==> src/rtl/channel_sequencer.sv <==
// channel_sequencer
// Steps through a small pattern RAM and drives one synth channel. Each entry
// supplies the note and channel settings plus a length measured in tempo ticks.
//
// Ports:
//   clk50mhz, rst          : clock; synchronous active-high reset
//   wr_en/wr_addr/wr_data  : pattern RAM write port (usable in any state)
//   start, stop, loop      : playback control
//   tempo_div              : tick period minus one, in clk50mhz cycles
//   note_in .. fx_optB     : registered channel settings
//   note_clk, note_rst     : one-cycle tick and note-start pulses
//   playing, step, done    : playback status
module channel_sequencer #(
    parameter int TEMPO_W    = 16,
    parameter int DEPTH_LOG2 = 4
) (
    input  logic                  clk50mhz,
    input  logic                  rst,
    input  logic                  wr_en,
    input  logic [DEPTH_LOG2-1:0] wr_addr,
    input  logic [20:0]           wr_data,
    input  logic                  start,
    input  logic                  stop,
    input  logic                  loop,
    input  logic [TEMPO_W-1:0]    tempo_div,
    output logic [5:0]            note_in,
    output logic [2:0]            note_length,
    output logic [1:0]            env_atk,
    output logic [1:0]            env_dec,
    output logic [1:0]            fx_sel,
    output logic [1:0]            fx_optA,
    output logic [1:0]            fx_optB,
    output logic                  note_clk,
    output logic                  note_rst,
    output logic                  playing,
    output logic [DEPTH_LOG2-1:0] step,
    output logic                  done
);

    localparam logic [1:0] IDLE  = 2'd0;
    localparam logic [1:0] FETCH = 2'd1;
    localparam logic [1:0] EMIT  = 2'd2;
    localparam logic [1:0] PLAY  = 2'd3;

    localparam logic [DEPTH_LOG2-1:0] STEP_ONE = 1;
    localparam logic [TEMPO_W-1:0]    CNT_ONE  = 1;
    localparam logic [3:0]            TICK_ONE = 4'd1;

    logic [20:0]        mem [2**DEPTH_LOG2];
    logic [20:0]        entry;
    logic [1:0]         state;
    logic [TEMPO_W-1:0] cnt;
    logic [3:0]         ticks;

    // Pattern RAM has no reset so its contents survive rst.
    always_ff @(posedge clk50mhz) begin
        if (wr_en && !rst)
            mem[wr_addr] <= wr_data;
    end

    always_ff @(posedge clk50mhz) begin
        if (rst) begin
            state       <= IDLE;
            step        <= '0;
            entry       <= '0;
            cnt         <= '0;
            ticks       <= '0;
            note_in     <= '0;
            note_length <= '0;
            env_atk     <= '0;
            env_dec     <= '0;
            fx_sel      <= '0;
            fx_optA     <= '0;
            fx_optB     <= '0;
            note_clk    <= 1'b0;
            note_rst    <= 1'b0;
            playing     <= 1'b0;
            done        <= 1'b0;
        end else begin
            note_clk <= 1'b0;
            note_rst <= 1'b0;
            done     <= 1'b0;
            if (stop) begin
                // Channel settings are left as they are; only status drops.
                state   <= IDLE;
                playing <= 1'b0;
            end else begin
                case (state)
                    IDLE: begin
                        if (start) begin
                            step    <= '0;
                            state   <= FETCH;
                            playing <= 1'b1;
                        end
                    end
                    FETCH: begin
                        entry <= mem[step];
                        state <= EMIT;
                    end
                    EMIT: begin
                        note_length <= entry[14:12];
                        env_atk     <= entry[11:10];
                        env_dec     <= entry[9:8];
                        fx_sel      <= entry[7:6];
                        fx_optA     <= entry[5:4];
                        fx_optB     <= entry[3:2];
                        // A rest keeps the previous note and does not retrigger.
                        if (!entry[1]) begin
                            note_in  <= entry[20:15];
                            note_rst <= 1'b1;
                        end
                        cnt   <= '0;
                        ticks <= '0;
                        state <= PLAY;
                    end
                    default: begin
                        // >= so a shrinking tempo_div cannot strand the counter.
                        if (cnt >= tempo_div) begin
                            cnt      <= '0;
                            note_clk <= 1'b1;
                            ticks    <= ticks + TICK_ONE;
                            // This wrap is tick number ticks+1; end on length+1.
                            if (ticks == {1'b0, entry[14:12]}) begin
                                if (entry[0] && !loop) begin
                                    state   <= IDLE;
                                    playing <= 1'b0;
                                    done    <= 1'b1;
                                end else begin
                                    state <= FETCH;
                                    // Last index wraps to 0 via natural overflow.
                                    step  <= entry[0] ? '0 : step + STEP_ONE;
                                end
                            end
                        end else begin
                            cnt <= cnt + CNT_ONE;
                        end
                    end
                endcase
            end
        end
    end

endmodule

==> config.mk <==
export PLATFORM = asap7
export DESIGN_NAME = channel_sequencer
export DESIGN_NICKNAME = d
export VERILOG_FILES = /design/src/rtl/channel_sequencer.sv
export SDC_FILE = /design/constraint.sdc
export NUM_CORES = 1
export LEC_CHECK = 0
export ABC_AREA = 1
export BUFFER_PORTS_ARGS = -buffer_cell BUFx2_ASAP7_75t_R
export CORE_MARGIN = 1.2
export CORE_UTILIZATION = 30
export CORNER = BC
export DETAILED_ROUTE_END_ITERATION = 10
export GPL_ROUTABILITY_DRIVEN = 1
export PLACE_DENSITY = 0.45
export REMOVE_ABC_BUFFERS = 1
export SETUP_SLACK_MARGIN = 10.0
export SLEW_MARGIN = 20
export SYNTH_ARGS = -nofsm -noshare
export SYNTH_HDL_FRONTEND = slang
export SYNTH_SLANG_ARGS = --single-unit
==> constraint.sdc <==
# times in ps, capacitances in fF
create_clock -name clk50mhz -period 460 [get_ports clk50mhz]
set_input_delay 92 -clock clk50mhz [delete_from_list [all_inputs] [get_ports clk50mhz]]
set_output_delay 92 -clock clk50mhz [all_outputs]
set_load 5 [all_outputs]
==> results of run 1 <==
## worst max path at each step
| stage | cells after the start | startpoint | slack [ps] | end |
|---|---|---|---|---|
| 2_1_floorplan | 8 | step[0] | -398 | entry[3] |
| 3_3_place_gp | 12 | tempo_div[15] | 142 | cnt[13] |
| 3_5_place_dp | 12 | tempo_div[15] | 140 | cnt[13] |
| 4_1_cts | 3 | step[0] | 113 | step[0] |
| 5_1_grt | 3 | step[0] | 102 | step[0] |
| 6_report | 3 | step[0] | 111 | step[0] |
## state kept, by name (all words and copies together) (netlist names), 2 cells and up
| name | flops |
|---|---|
| fx_sel | 2 |
| mem | 336 |
| cnt | 16 |
| state | 2 |
| step | 4 |
| fx_optB | 2 |
| note_length | 3 |
| env_atk | 2 |
| fx_optA | 2 |
| ticks | 4 |
| entry | 21 |
| note_in | 6 |
| env_dec | 2 |
## through the flow
step / setup WS (ps) / setup TNS, ps
floorplan: -398 / -8143
finish: 111 / 0
CTS: 113 / 0
global placement: 142 / 0
global route: 102 / 0
detailed placement: 140 / 0
## per-layer routing
layer / up-vias / share of wire (%) / GRT usage [%]
M1: 7166 / - / -
M2: 10700 / 46 / 19.8
M3: 628 / 47 / 15.3
M4: 67 / 5.4 / 1.15
M5: 0 / 1.2 / 0.817
M6: 0 / 0 / 0
M7: - / 0 / 0
## cell type report
class	count	area (um2)
clock buffer	37	10.6
clock inverter	7	1.20
fill	4370	623
inverter	247	10.9
multi-input combinational	1390	137
sequential	406	118
tap	281	8.19
timing repair buffer	114	9.67
## worst reg2reg max path, stage delays in order (launching register included)
cell      delay [ps]
DFFHQNx1          63
NOR2x1            23
INVx1             54
BUFx6f            37
OA21x2            28
OA21x2            16
AOI21x1            7
AO21x1            17
OA21x2            17
## placed cells by master (no fill, tap or decap), types with 30 or more instances in the layout
| master | count |
|---|---|
| AO21x1 | 320 |
| AO221x1 | 45 |
| AOI21x1 | 82 |
| BUFx2 | 74 |
| DFFHQNx1 | 405 |
| INVx1 | 241 |
| NAND2x1 | 297 |
| NOR2x1 | 172 |
| OA21x2 | 314 |
| OAI21x1 | 30 |
## power by group
part	switching (W)	internal [W]	leakage, nW	total [W]
registers	0.000132	0.00169	60.3	0.00182
clock network	0.000524	0.000664	11.2	0.00119
logic	0.000257	0.000364	116	0.000621
total	0.000913	0.00272	187	0.00363
## cells by family after synthesis
| family | after synthesis | synth area share [%] |
|---|---|---|
| xor+xnor | 31 | 1.79 |
| buf+inv | 405 | 8.14 |
| compound gates | 822 | 30.2 |
| flops | 406 | 42.5 |
| simple gates | 537 | 17.4 |
==> summary.txt, run 1 <==
Run status
  • Status: finished clean

Timing
  • Final setup fails: 0
  • Unrepaired setup endpoints after global routing: false
  • Fin. Hold Viols: 0
  • Max-slew violation count: 0
  • Worst Max-Slew Pin Slew: roughly 150 ps
  • Tmin final: between 300 and 400 ps
  • Fin crit share: between 70% and 80%
  • Worst hold margin: between 30 and 40 ps
  • Worst slew margin: 53.5%
  • Fmax: between 2000 and 3000 MHz
  • Worst-case clock skew: ~7.8 ps

Critical path
  • CP startpoint kind: flip-flop
  • Worst R2R Start: step[1]
  • Slowest cell on crit path: DFFHQNx2
  • Crit Path Class: flip-flop to output port
  • Buf/Inv on CP: 3
  • Worst r2r dst: entry[3]
  • Critical Path End Type: output port
  • CP required: between 300 and 400 ps
  • Top Family by Delay on Critical Path: buffers and inverters
  • R2R Setup Slk: between 150 and 200 ps
  • Critical path arrival: 257 ps
  • Reg2reg path depth: 8
  • Max stage delay on crit path: 57 ps
  • Crit-path max FO: 93
  • Cells along the critical path: INVx2 > BUFx6f > BUFx2

Power
  • Peak supply drop: about 0.0042 V
  • Pwr dens: 12300 nW/um2
  • Pwr Total: about 0.0036 W
  • Static leakage: roughly 190 nW

Global routing
  • First-pass GRT wire length: between 10 and 15 mm
  • Largest net degree at the start of global routing: 94
  • Overflow after GRT: 0
  • Vias in the first global route: ~17000
  • Total track usage: 7.66%

Drt
  • M3 WL post-DR: approximately 3.3 mm
  • 1st-pass router iterations: 4
  • WL final: slightly above 7 mm
  • First-iteration detailed-routing DRC count: 314
  • M4 WL: between 300 and 400 um
  • DR vias: about 19000
  • Antenna Nets Post-Route: 0
  • Via/cell ratio: approximately 7.5
  • Drt drc: 0
  • WL per Instance: 2.84 um
  • M2 WL: roughly 3.3 mm

Synthesis
  • Synth Area per Inst: between 0.1 and 0.15 um2
  • Mapped Area: around 280 um2
  • Area contributors post-synth: DFFHQNx1 43%, OA21x2 12%, AO21x1 10%, NAND2x1 9.3%, NOR2x1 5.4%
  • Share of the synthesized area in the top cell type: 42.5%
  • #FFs+latches synth: just over 400
  • Cell variety after synth: 30
  • Register area share after synthesis: approximately 43%
  • Mapped Cells: between 2000 and 2500
  • Ys Warns: 1
  • Post-synth top area cell: DFFHQNx1
  • Cell with the most instances after synthesis: DFFHQNx1
  • Post-synth top cells: 406 x DFFHQNx1, 320 x AO21x1, 314 x OA21x2
  • Post-synth ARST share: 0%
  • Ys flop type: DFFHQNx1

Worst hold path
  • WHS Endpoint: env_dec[0]
  • Hold WC Path Type: flip-flop to flip-flop
  • Hold depth: 1
  • Hold Crit Start: env_dec[0]

Floorplan
  • Die Area: roughly 1100 um2
  • Die Height: about 33 um
  • DIE WIDTH: 32.9 um
  • I/O Pins: 74
  • Rows: roughly 110
  • Initial core utilization: a little under a third
  • Core region area: 919 um2

Placed design
  • # port buffers: 73
  • DP Wirelength: 4.20 mm
  • Routability cong.: roughly 0.53
  • Inst Count DP: 2438
  • DP Area: about 280 um2

Layout
  • Fin util: between 30% and 40%
  • N_diodes: 0
  • Final instance area: around 300 um2
  • Finished Layout Cells: 2482
  • Area growth syn-to-layout: 6.44%
  • Nets: about 2200
  • Ratio of cells with drive above 1 in the final layout: 25.9%

Clock network
  • Clock Pin Slew Worst Setup and Hold Paths: roughly 14 ps
  • Post-CTS Resized: 0
  • CTS tree: built
  • CTS Buf Count: 24
  • # Post-CTS Setup Buffers: 0
  • H-tree Lvls: 1
  • Max clock buf depth: 3
  • CTS Sinks: between 400 and 500
  • Clk Latency, worst-skew pair: between 70 and 80 ps
  • CTS Hold Buffers Added: 0
  • Clk root buf: BUFx8

Run
  • Max-cap violations: 0
(Power assumes the default switching activity.)
==> run 2, diff against run 1 <==
PLACE_DENSITY = 0.46   (was 0.45)
clock period = 300 ps   (was 460 ps; I/O delays follow)
==> summary.txt, run 2 (synthesis gave the netlist of run 1 again) <==
Critical path
  • CP startpoint kind: flip-flop
  • Crit-path max FO: 93
  • R2R Setup Slk: around 48 ps
  • Max stage delay on crit path: 52 ps
  • Crit Path Class: flip-flop to output port
  • Worst R2R Start: cnt[5]
  • CP required: roughly 240 ps
  • Worst r2r dst: cnt[13]
  • Critical path arrival: about 220 ps
  • Buf/Inv on CP: 3
  • Reg2reg path depth: 11
  • Slowest cell on crit path: DFFHQNx2
  • Critical Path End Type: output port
  • Top Family by Delay on Critical Path: buffers and inverters
  • Cells along the critical path: INVx2 > BUFx12f > BUFx3

Layout
  • Nets: about 2300
  • Largest regs: mem (336), entry (21), cnt (16)
  • Final instance area: just under 300 um2
  • Ratio of cells with drive above 1 in the final layout: 26.6%
  • Most frequent cells in the layout: 405 x DFFHQNx1, 320 x AO21x1, 314 x OA21x2
  • Multi-input logic area: 137 um2
  • Most common cell after layout, fill and taps aside: DFFHQNx1
  • Finished Layout Cells: between 2000 and 3000
  • Area growth syn-to-layout: 6.90%
  • Fill count: between 4000 and 5000
  • Seq. cell area: between 100 and 150 um2
  • N_diodes: 0
  • Fin util: 32.4%
  • Most flop-heavy register: mem
  • Largest register FFs: between 300 and 400

Drt
  • First-iteration detailed-routing DRC count: about 350
  • 1st-pass router iterations: 4
  • M4 WL: roughly 370 um
  • M3 WL post-DR: approximately 3.3 mm
  • Via/cell ratio: 7.44
  • Drt drc: 0
  • DR vias: 18600
  • WL final: approximately 7.0 mm
  • M2 WL: roughly 3.2 mm
  • WL per Instance: approximately 2.8 um
  • Antenna Nets Post-Route: 0

Clock network
  • Clk Latency, worst-skew pair: between 70 and 80 ps
  • H-tree Lvls: 1
  • CTS Hold Buffers Added: 0
  • # Post-CTS Setup Buffers: 0
  • CTS tree: built
  • CTS Buf Count: 23
  • CTS Sinks: approximately 410
  • Clk root buf: BUFx8
  • Max clock buf depth: 3
  • Clock Pin Slew Worst Setup and Hold Paths: 15 ps

Run
  • Max-cap violations: 0

Global routing
  • GR Util M2: between 15 and 20%
  • Vias in the first global route: about 17000
  • M3 Usage GRT: between 10% and 20%
  • Overflow after GRT: 0
  • Largest net degree at the start of global routing: 94
  • Global-route track usage on M4: under 10%
  • Top Usage Layer GRT: M2
  • First-pass GRT wire length: between 10 and 15 mm
  • Total track usage: 7.63%

Power
  • Peak supply drop: around 0.0055 V
  • Static leakage: roughly 190 nW
  • Pwr dens: around 18000 nW/um2

Floorplan
  • Core region area: between 900 and 1000 um2
  • Initial core utilization: a little over 30%
  • Rows: approximately 110
  • DIE WIDTH: between 30 and 40 um
  • Die Area: 1080 um2
  • Die Height: approximately 33 um
  • I/O Pins: 74

Timing
  • Tmin final: 279 ps
  • Worst Max-Slew Pin Slew: between 150 and 200 ps
  • Setup ws final: roughly 21 ps
  • Worst-case clock skew: between 8 and 9 ps
  • Unrepaired setup endpoints after global routing: false
  • Final setup fails: 0
  • Fin. Hold Viols: 0
  • Fin crit share: between 90 and 100%
  • Max-slew violation count: 0
  • Worst slew margin: 50.8%
  • Fmax: approximately 3600 MHz
  • Setup total negative slack: 0 ps

Placed design
  • Inst Count DP: 2462
  • Worst slack at placement: roughly 26 ps
  • # port buffers: 73
  • Routability cong.: around 0.54
  • DP Area: 287 um2
  • DP Wirelength: about 4.3 mm

Worst hold path
  • Hold depth: 2
  • Hold Crit Start: wr_data[15]
  • Hold WC Path Type: input port to flip-flop
  • WHS Endpoint: mem[12][15]

Run status
  • Status: finished clean
run 2: changes by cell type in the layout (fill, tap and decap cells not counted), sizes merged:
cell / delta
BUF: +23
CKINVDC: -2
run 2: where the power goes:
group | switching (W) | internal [W] | total [W] | leakage (nW)
clock network | 0.000762 | 0.000979 | 0.00174 | 10.5
logic | 0.000393 | 0.000559 | 0.000952 | 120
registers | 0.000201 | 0.00259 | 0.00279 | 60.3
total | 0.00136 | 0.00413 | 0.00549 | 191
run 2: worst reg2reg max path: cells and delay by family (launching register included):
family,cells,stage delay [ps]
buffers and inverters,2,26
and+or+nand+nor,6,117
DFF,1,53
AOI/OAI and AO/OA,3,48
run 2: per-layer routing:
| metal | share of wire [%] | up-vias |
|---|---|---|
| M2 | 46 | 10700 |
| M4 | 5.3 | 69 |
| M1 | - | 7210 |
| M7 | 0 | - |
| M5 | 1.4 | 0 |
| M3 | 48 | 655 |
| M6 | 0 | 0 |
run 2: what timing repair did:
item,in CTS,in global routing
resized for setup,2,2
endpoints found under the setup margin,1,1
gates cloned,0,0
pin swaps,0,0
run 2: how the worst max path moves through the flow:
stage	from	endpoint	slack [ps]	cells after the start
6_report	step[0]	step[0]	21	3
2_1_floorplan	step[0]	entry[3]	-558	8
5_1_grt	step[0]	step[0]	12	3
3_5_place_dp	tempo_div[15]	cnt[13]	26	12
4_1_cts	step[0]	step[0]	11	3
3_3_place_gp	tempo_div[15]	cnt[2]	29	12
run 2: area by class of cell:
| class | instances | share of cell area, % |
|---|---|---|
| clock buffer | 36 | 3.44 |
| tap | 281 | 2.75 |
| timing repair buffer | 138 | 4.06 |
| sequential | 406 | 39.8 |
| clock inverter | 5 | 0.137 |
| multi-input combinational | 1390 | 46.2 |
| inverter | 247 | 3.68 |
run 2: per-stage QoR:
step,hold slack (ps),power [W]
detailed placement,36.4,0.00381
finish,12.0,0.00549
global placement,36.1,0.00381
CTS,6.11,0.00552
floorplan,35.1,0.00369
global route,8.21,0.00563
==> run 3, diff against run 2 <==
CAP_MARGIN = 15   (was not set)
RECOVER_POWER = 100   (was not set)
==> summary.txt, run 3 (synthesis gave the netlist of run 1 again) <==
Global routing
  • Total track usage: approximately 7.6%
  • Overflow after GRT: 0
  • First-pass GRT wire length: 10.2 mm
  • Vias in the first global route: ~17000
  • Largest net degree at the start of global routing: 94

Timing
  • Fin. Hold Viols: 0
  • Fmax: 3500 MHz
  • Unrepaired setup endpoints after global routing: false
  • Final setup fails: 0
  • Max-slew violation count: 0
  • Setup ws final: between 10 and 15 ps
  • Worst-case clock skew: 8.72 ps
  • Worst slew margin: a little under two fifths
  • Worst Max-Slew Pin Slew: approximately 200 ps
  • Fin crit share: between 90% and 100%
  • Tmin final: 285 ps

Power
  • Pwr Total: 0.00548 W
  • Clock network fraction of total power: roughly a third
  • Pwr dens: roughly 19000 nW/um2
  • Sw Pwr: between 0.001 and 0.0015 W
  • Logic pwr share: approximately 17%
  • Internal: between 0.004 and 0.005 W
  • Sw frac: roughly a quarter
  • Static leakage: between 150 and 200 nW
  • Power share of the sequential group: roughly half
  • Peak supply drop: approximately 0.0055 V

Placed design
  • Routability cong.: about 0.54
  • DP Wirelength: between 4 and 5 mm
  • # port buffers: 73
  • Inst Count DP: ~2500
  • DP Area: approximately 290 um2
  • Worst slack at placement: approximately 26 ps

Critical path
  • CP required: around 240 ps
  • Crit Path Class: flip-flop to output port
  • Worst r2r dst: cnt[2]
  • Crit path capture: step[0]
  • Setup crit start: step[0]
  • Reg2reg path depth: 11
  • Critical Path End Type: output port
  • CP startpoint kind: flip-flop
  • R2R Setup Slk: about 25 ps
  • Crit-path max FO: 93
  • Worst R2R Start: cnt[15]
  • Critical path arrival: between 200 and 250 ps

Floorplan
  • Die Height: 32.9 um
  • Core region area: roughly 920 um2
  • Initial core utilization: a little under a third
  • I/O Pins: between 70 and 80
  • Rows: 112
  • DIE WIDTH: 32.9 um
  • Die Area: 1080 um2

Layout
  • Largest regs: mem (336), entry (21), cnt (16)
  • Final instance area: slightly below 300 um2
  • Most flop-heavy register: mem
  • Nets: around 2300
  • Largest register FFs: around 340
  • N_diodes: 0
  • Area growth syn-to-layout: 6.33%
  • Finished Layout Cells: roughly 2500
  • Most common cell after layout, fill and taps aside: DFFHQNx1
  • Ratio of cells with drive above 1 in the final layout: between 20% and 30%
  • Most frequent cells in the layout: 406 x DFFHQNx1, 320 x AO21x1, 314 x OA21x2

Drt
  • Drt drc: 0
  • First-iteration detailed-routing DRC count: approximately 340
  • 1st-pass router iterations: 4
  • WL per Instance: 2.79 um
  • Antenna Nets Post-Route: 0
  • DR vias: ~19000
  • Via/cell ratio: about 7.4
  • WL final: roughly 7.0 mm

Run status
  • Status: finished clean

Clock network
  • CTS tree: built
  • Clk root buf: BUFx8
  • H-tree Lvls: 1
  • CTS Buf Count: 23
  • Max clock buf depth: 3
  • Clock Pin Slew Worst Setup and Hold Paths: around 15 ps
  • CTS Sinks: 406
  • Clk Latency, worst-skew pair: ~74 ps
  • CTS Hold Buffers Added: 0

Run
  • Max-cap violations: 0

Worst hold path
  • Hold WC Path Type: input port to flip-flop
## run 3: cell types whose count changed in the layout (fill, tap and decap cells not counted), moves of 2 or more
cell and delta:
BUFx2 +44, BUFx3 -32, BUFx6f -12, INVx1 +2, NAND2x1 +2, NAND2x2 -2
## run 3: worst max-delay path, cell delays in order, from the launching register on
cell      delay, ps
DFFHQNx1         53
INVx2            14
BUFx12f          27
BUFx2            36
## run 3: how the worst min path moves through the flow
stage,start,end,slack (ps),cells after the start
2_1_floorplan,env_atk[0],env_atk[0],35,1
3_3_place_gp,env_dec[1],env_dec[1],36,1
3_5_place_dp,fx_optA[1],fx_optA[1],36,1
4_1_cts,wr_data[15],mem[12][15],6,2
5_1_grt,wr_data[15],mem[12][15],8,2
6_report,wr_data[15],mem[12][15],12,2
## run 3: through the flow
step | TNS [ps] | hold slack, ps | util (%)
floorplan | -12252 | 35.1 | -
global placement | 0 | 36.1 | 31.2
detailed placement | 0 | 36.4 | 31.2
CTS | 0 | 6.11 | 32.4
global route | 0 | 8.21 | 32.2
finish | 0 | 11.8 | 32.2
## run 3: layout make-up
type	count	area [um2]
inverters	247	10.9
repair buffers	138	10.7
multi-input cells	1390	137
fillers	4343	623
well taps	281	8.19
clock inverters	5	0.408
flip-flops and latches	406	118
clock buffers	36	10.2
## run 3: repair_timing
item	in CTS	in global routing
resized for setup	2	2
setup buffers	0	0
setup endpoints to repair	1	1
cloned	0	0
## run 3: power groups by stage
stage	logic (W)	registers [W]	clock network, W
after global routing	0.00100	0.00281	0.00182
final	0.000950	0.00279	0.00174
after CTS	0.000955	0.00280	0.00177
after global placement	0.000943	0.00286	0
after detailed placement	0.000948	0.00286	0
after floorplan	0.000842	0.00285	0
## run 3: per-layer routing
metal / routed length, um / part of all wire (%) / track usage (%) / vias up
M1: - / - / - / 7210
M2: 3210 / 46 / 19.5 / 10600
M3: 3320 / 47 / 15.5 / 669
M4: 363 / 5.2 / 1.04 / 72
M5: 96 / 1.4 / 0.883 / 0
M6: 0 / 0 / 0 / 0
M7: 0 / 0 / 0 / -
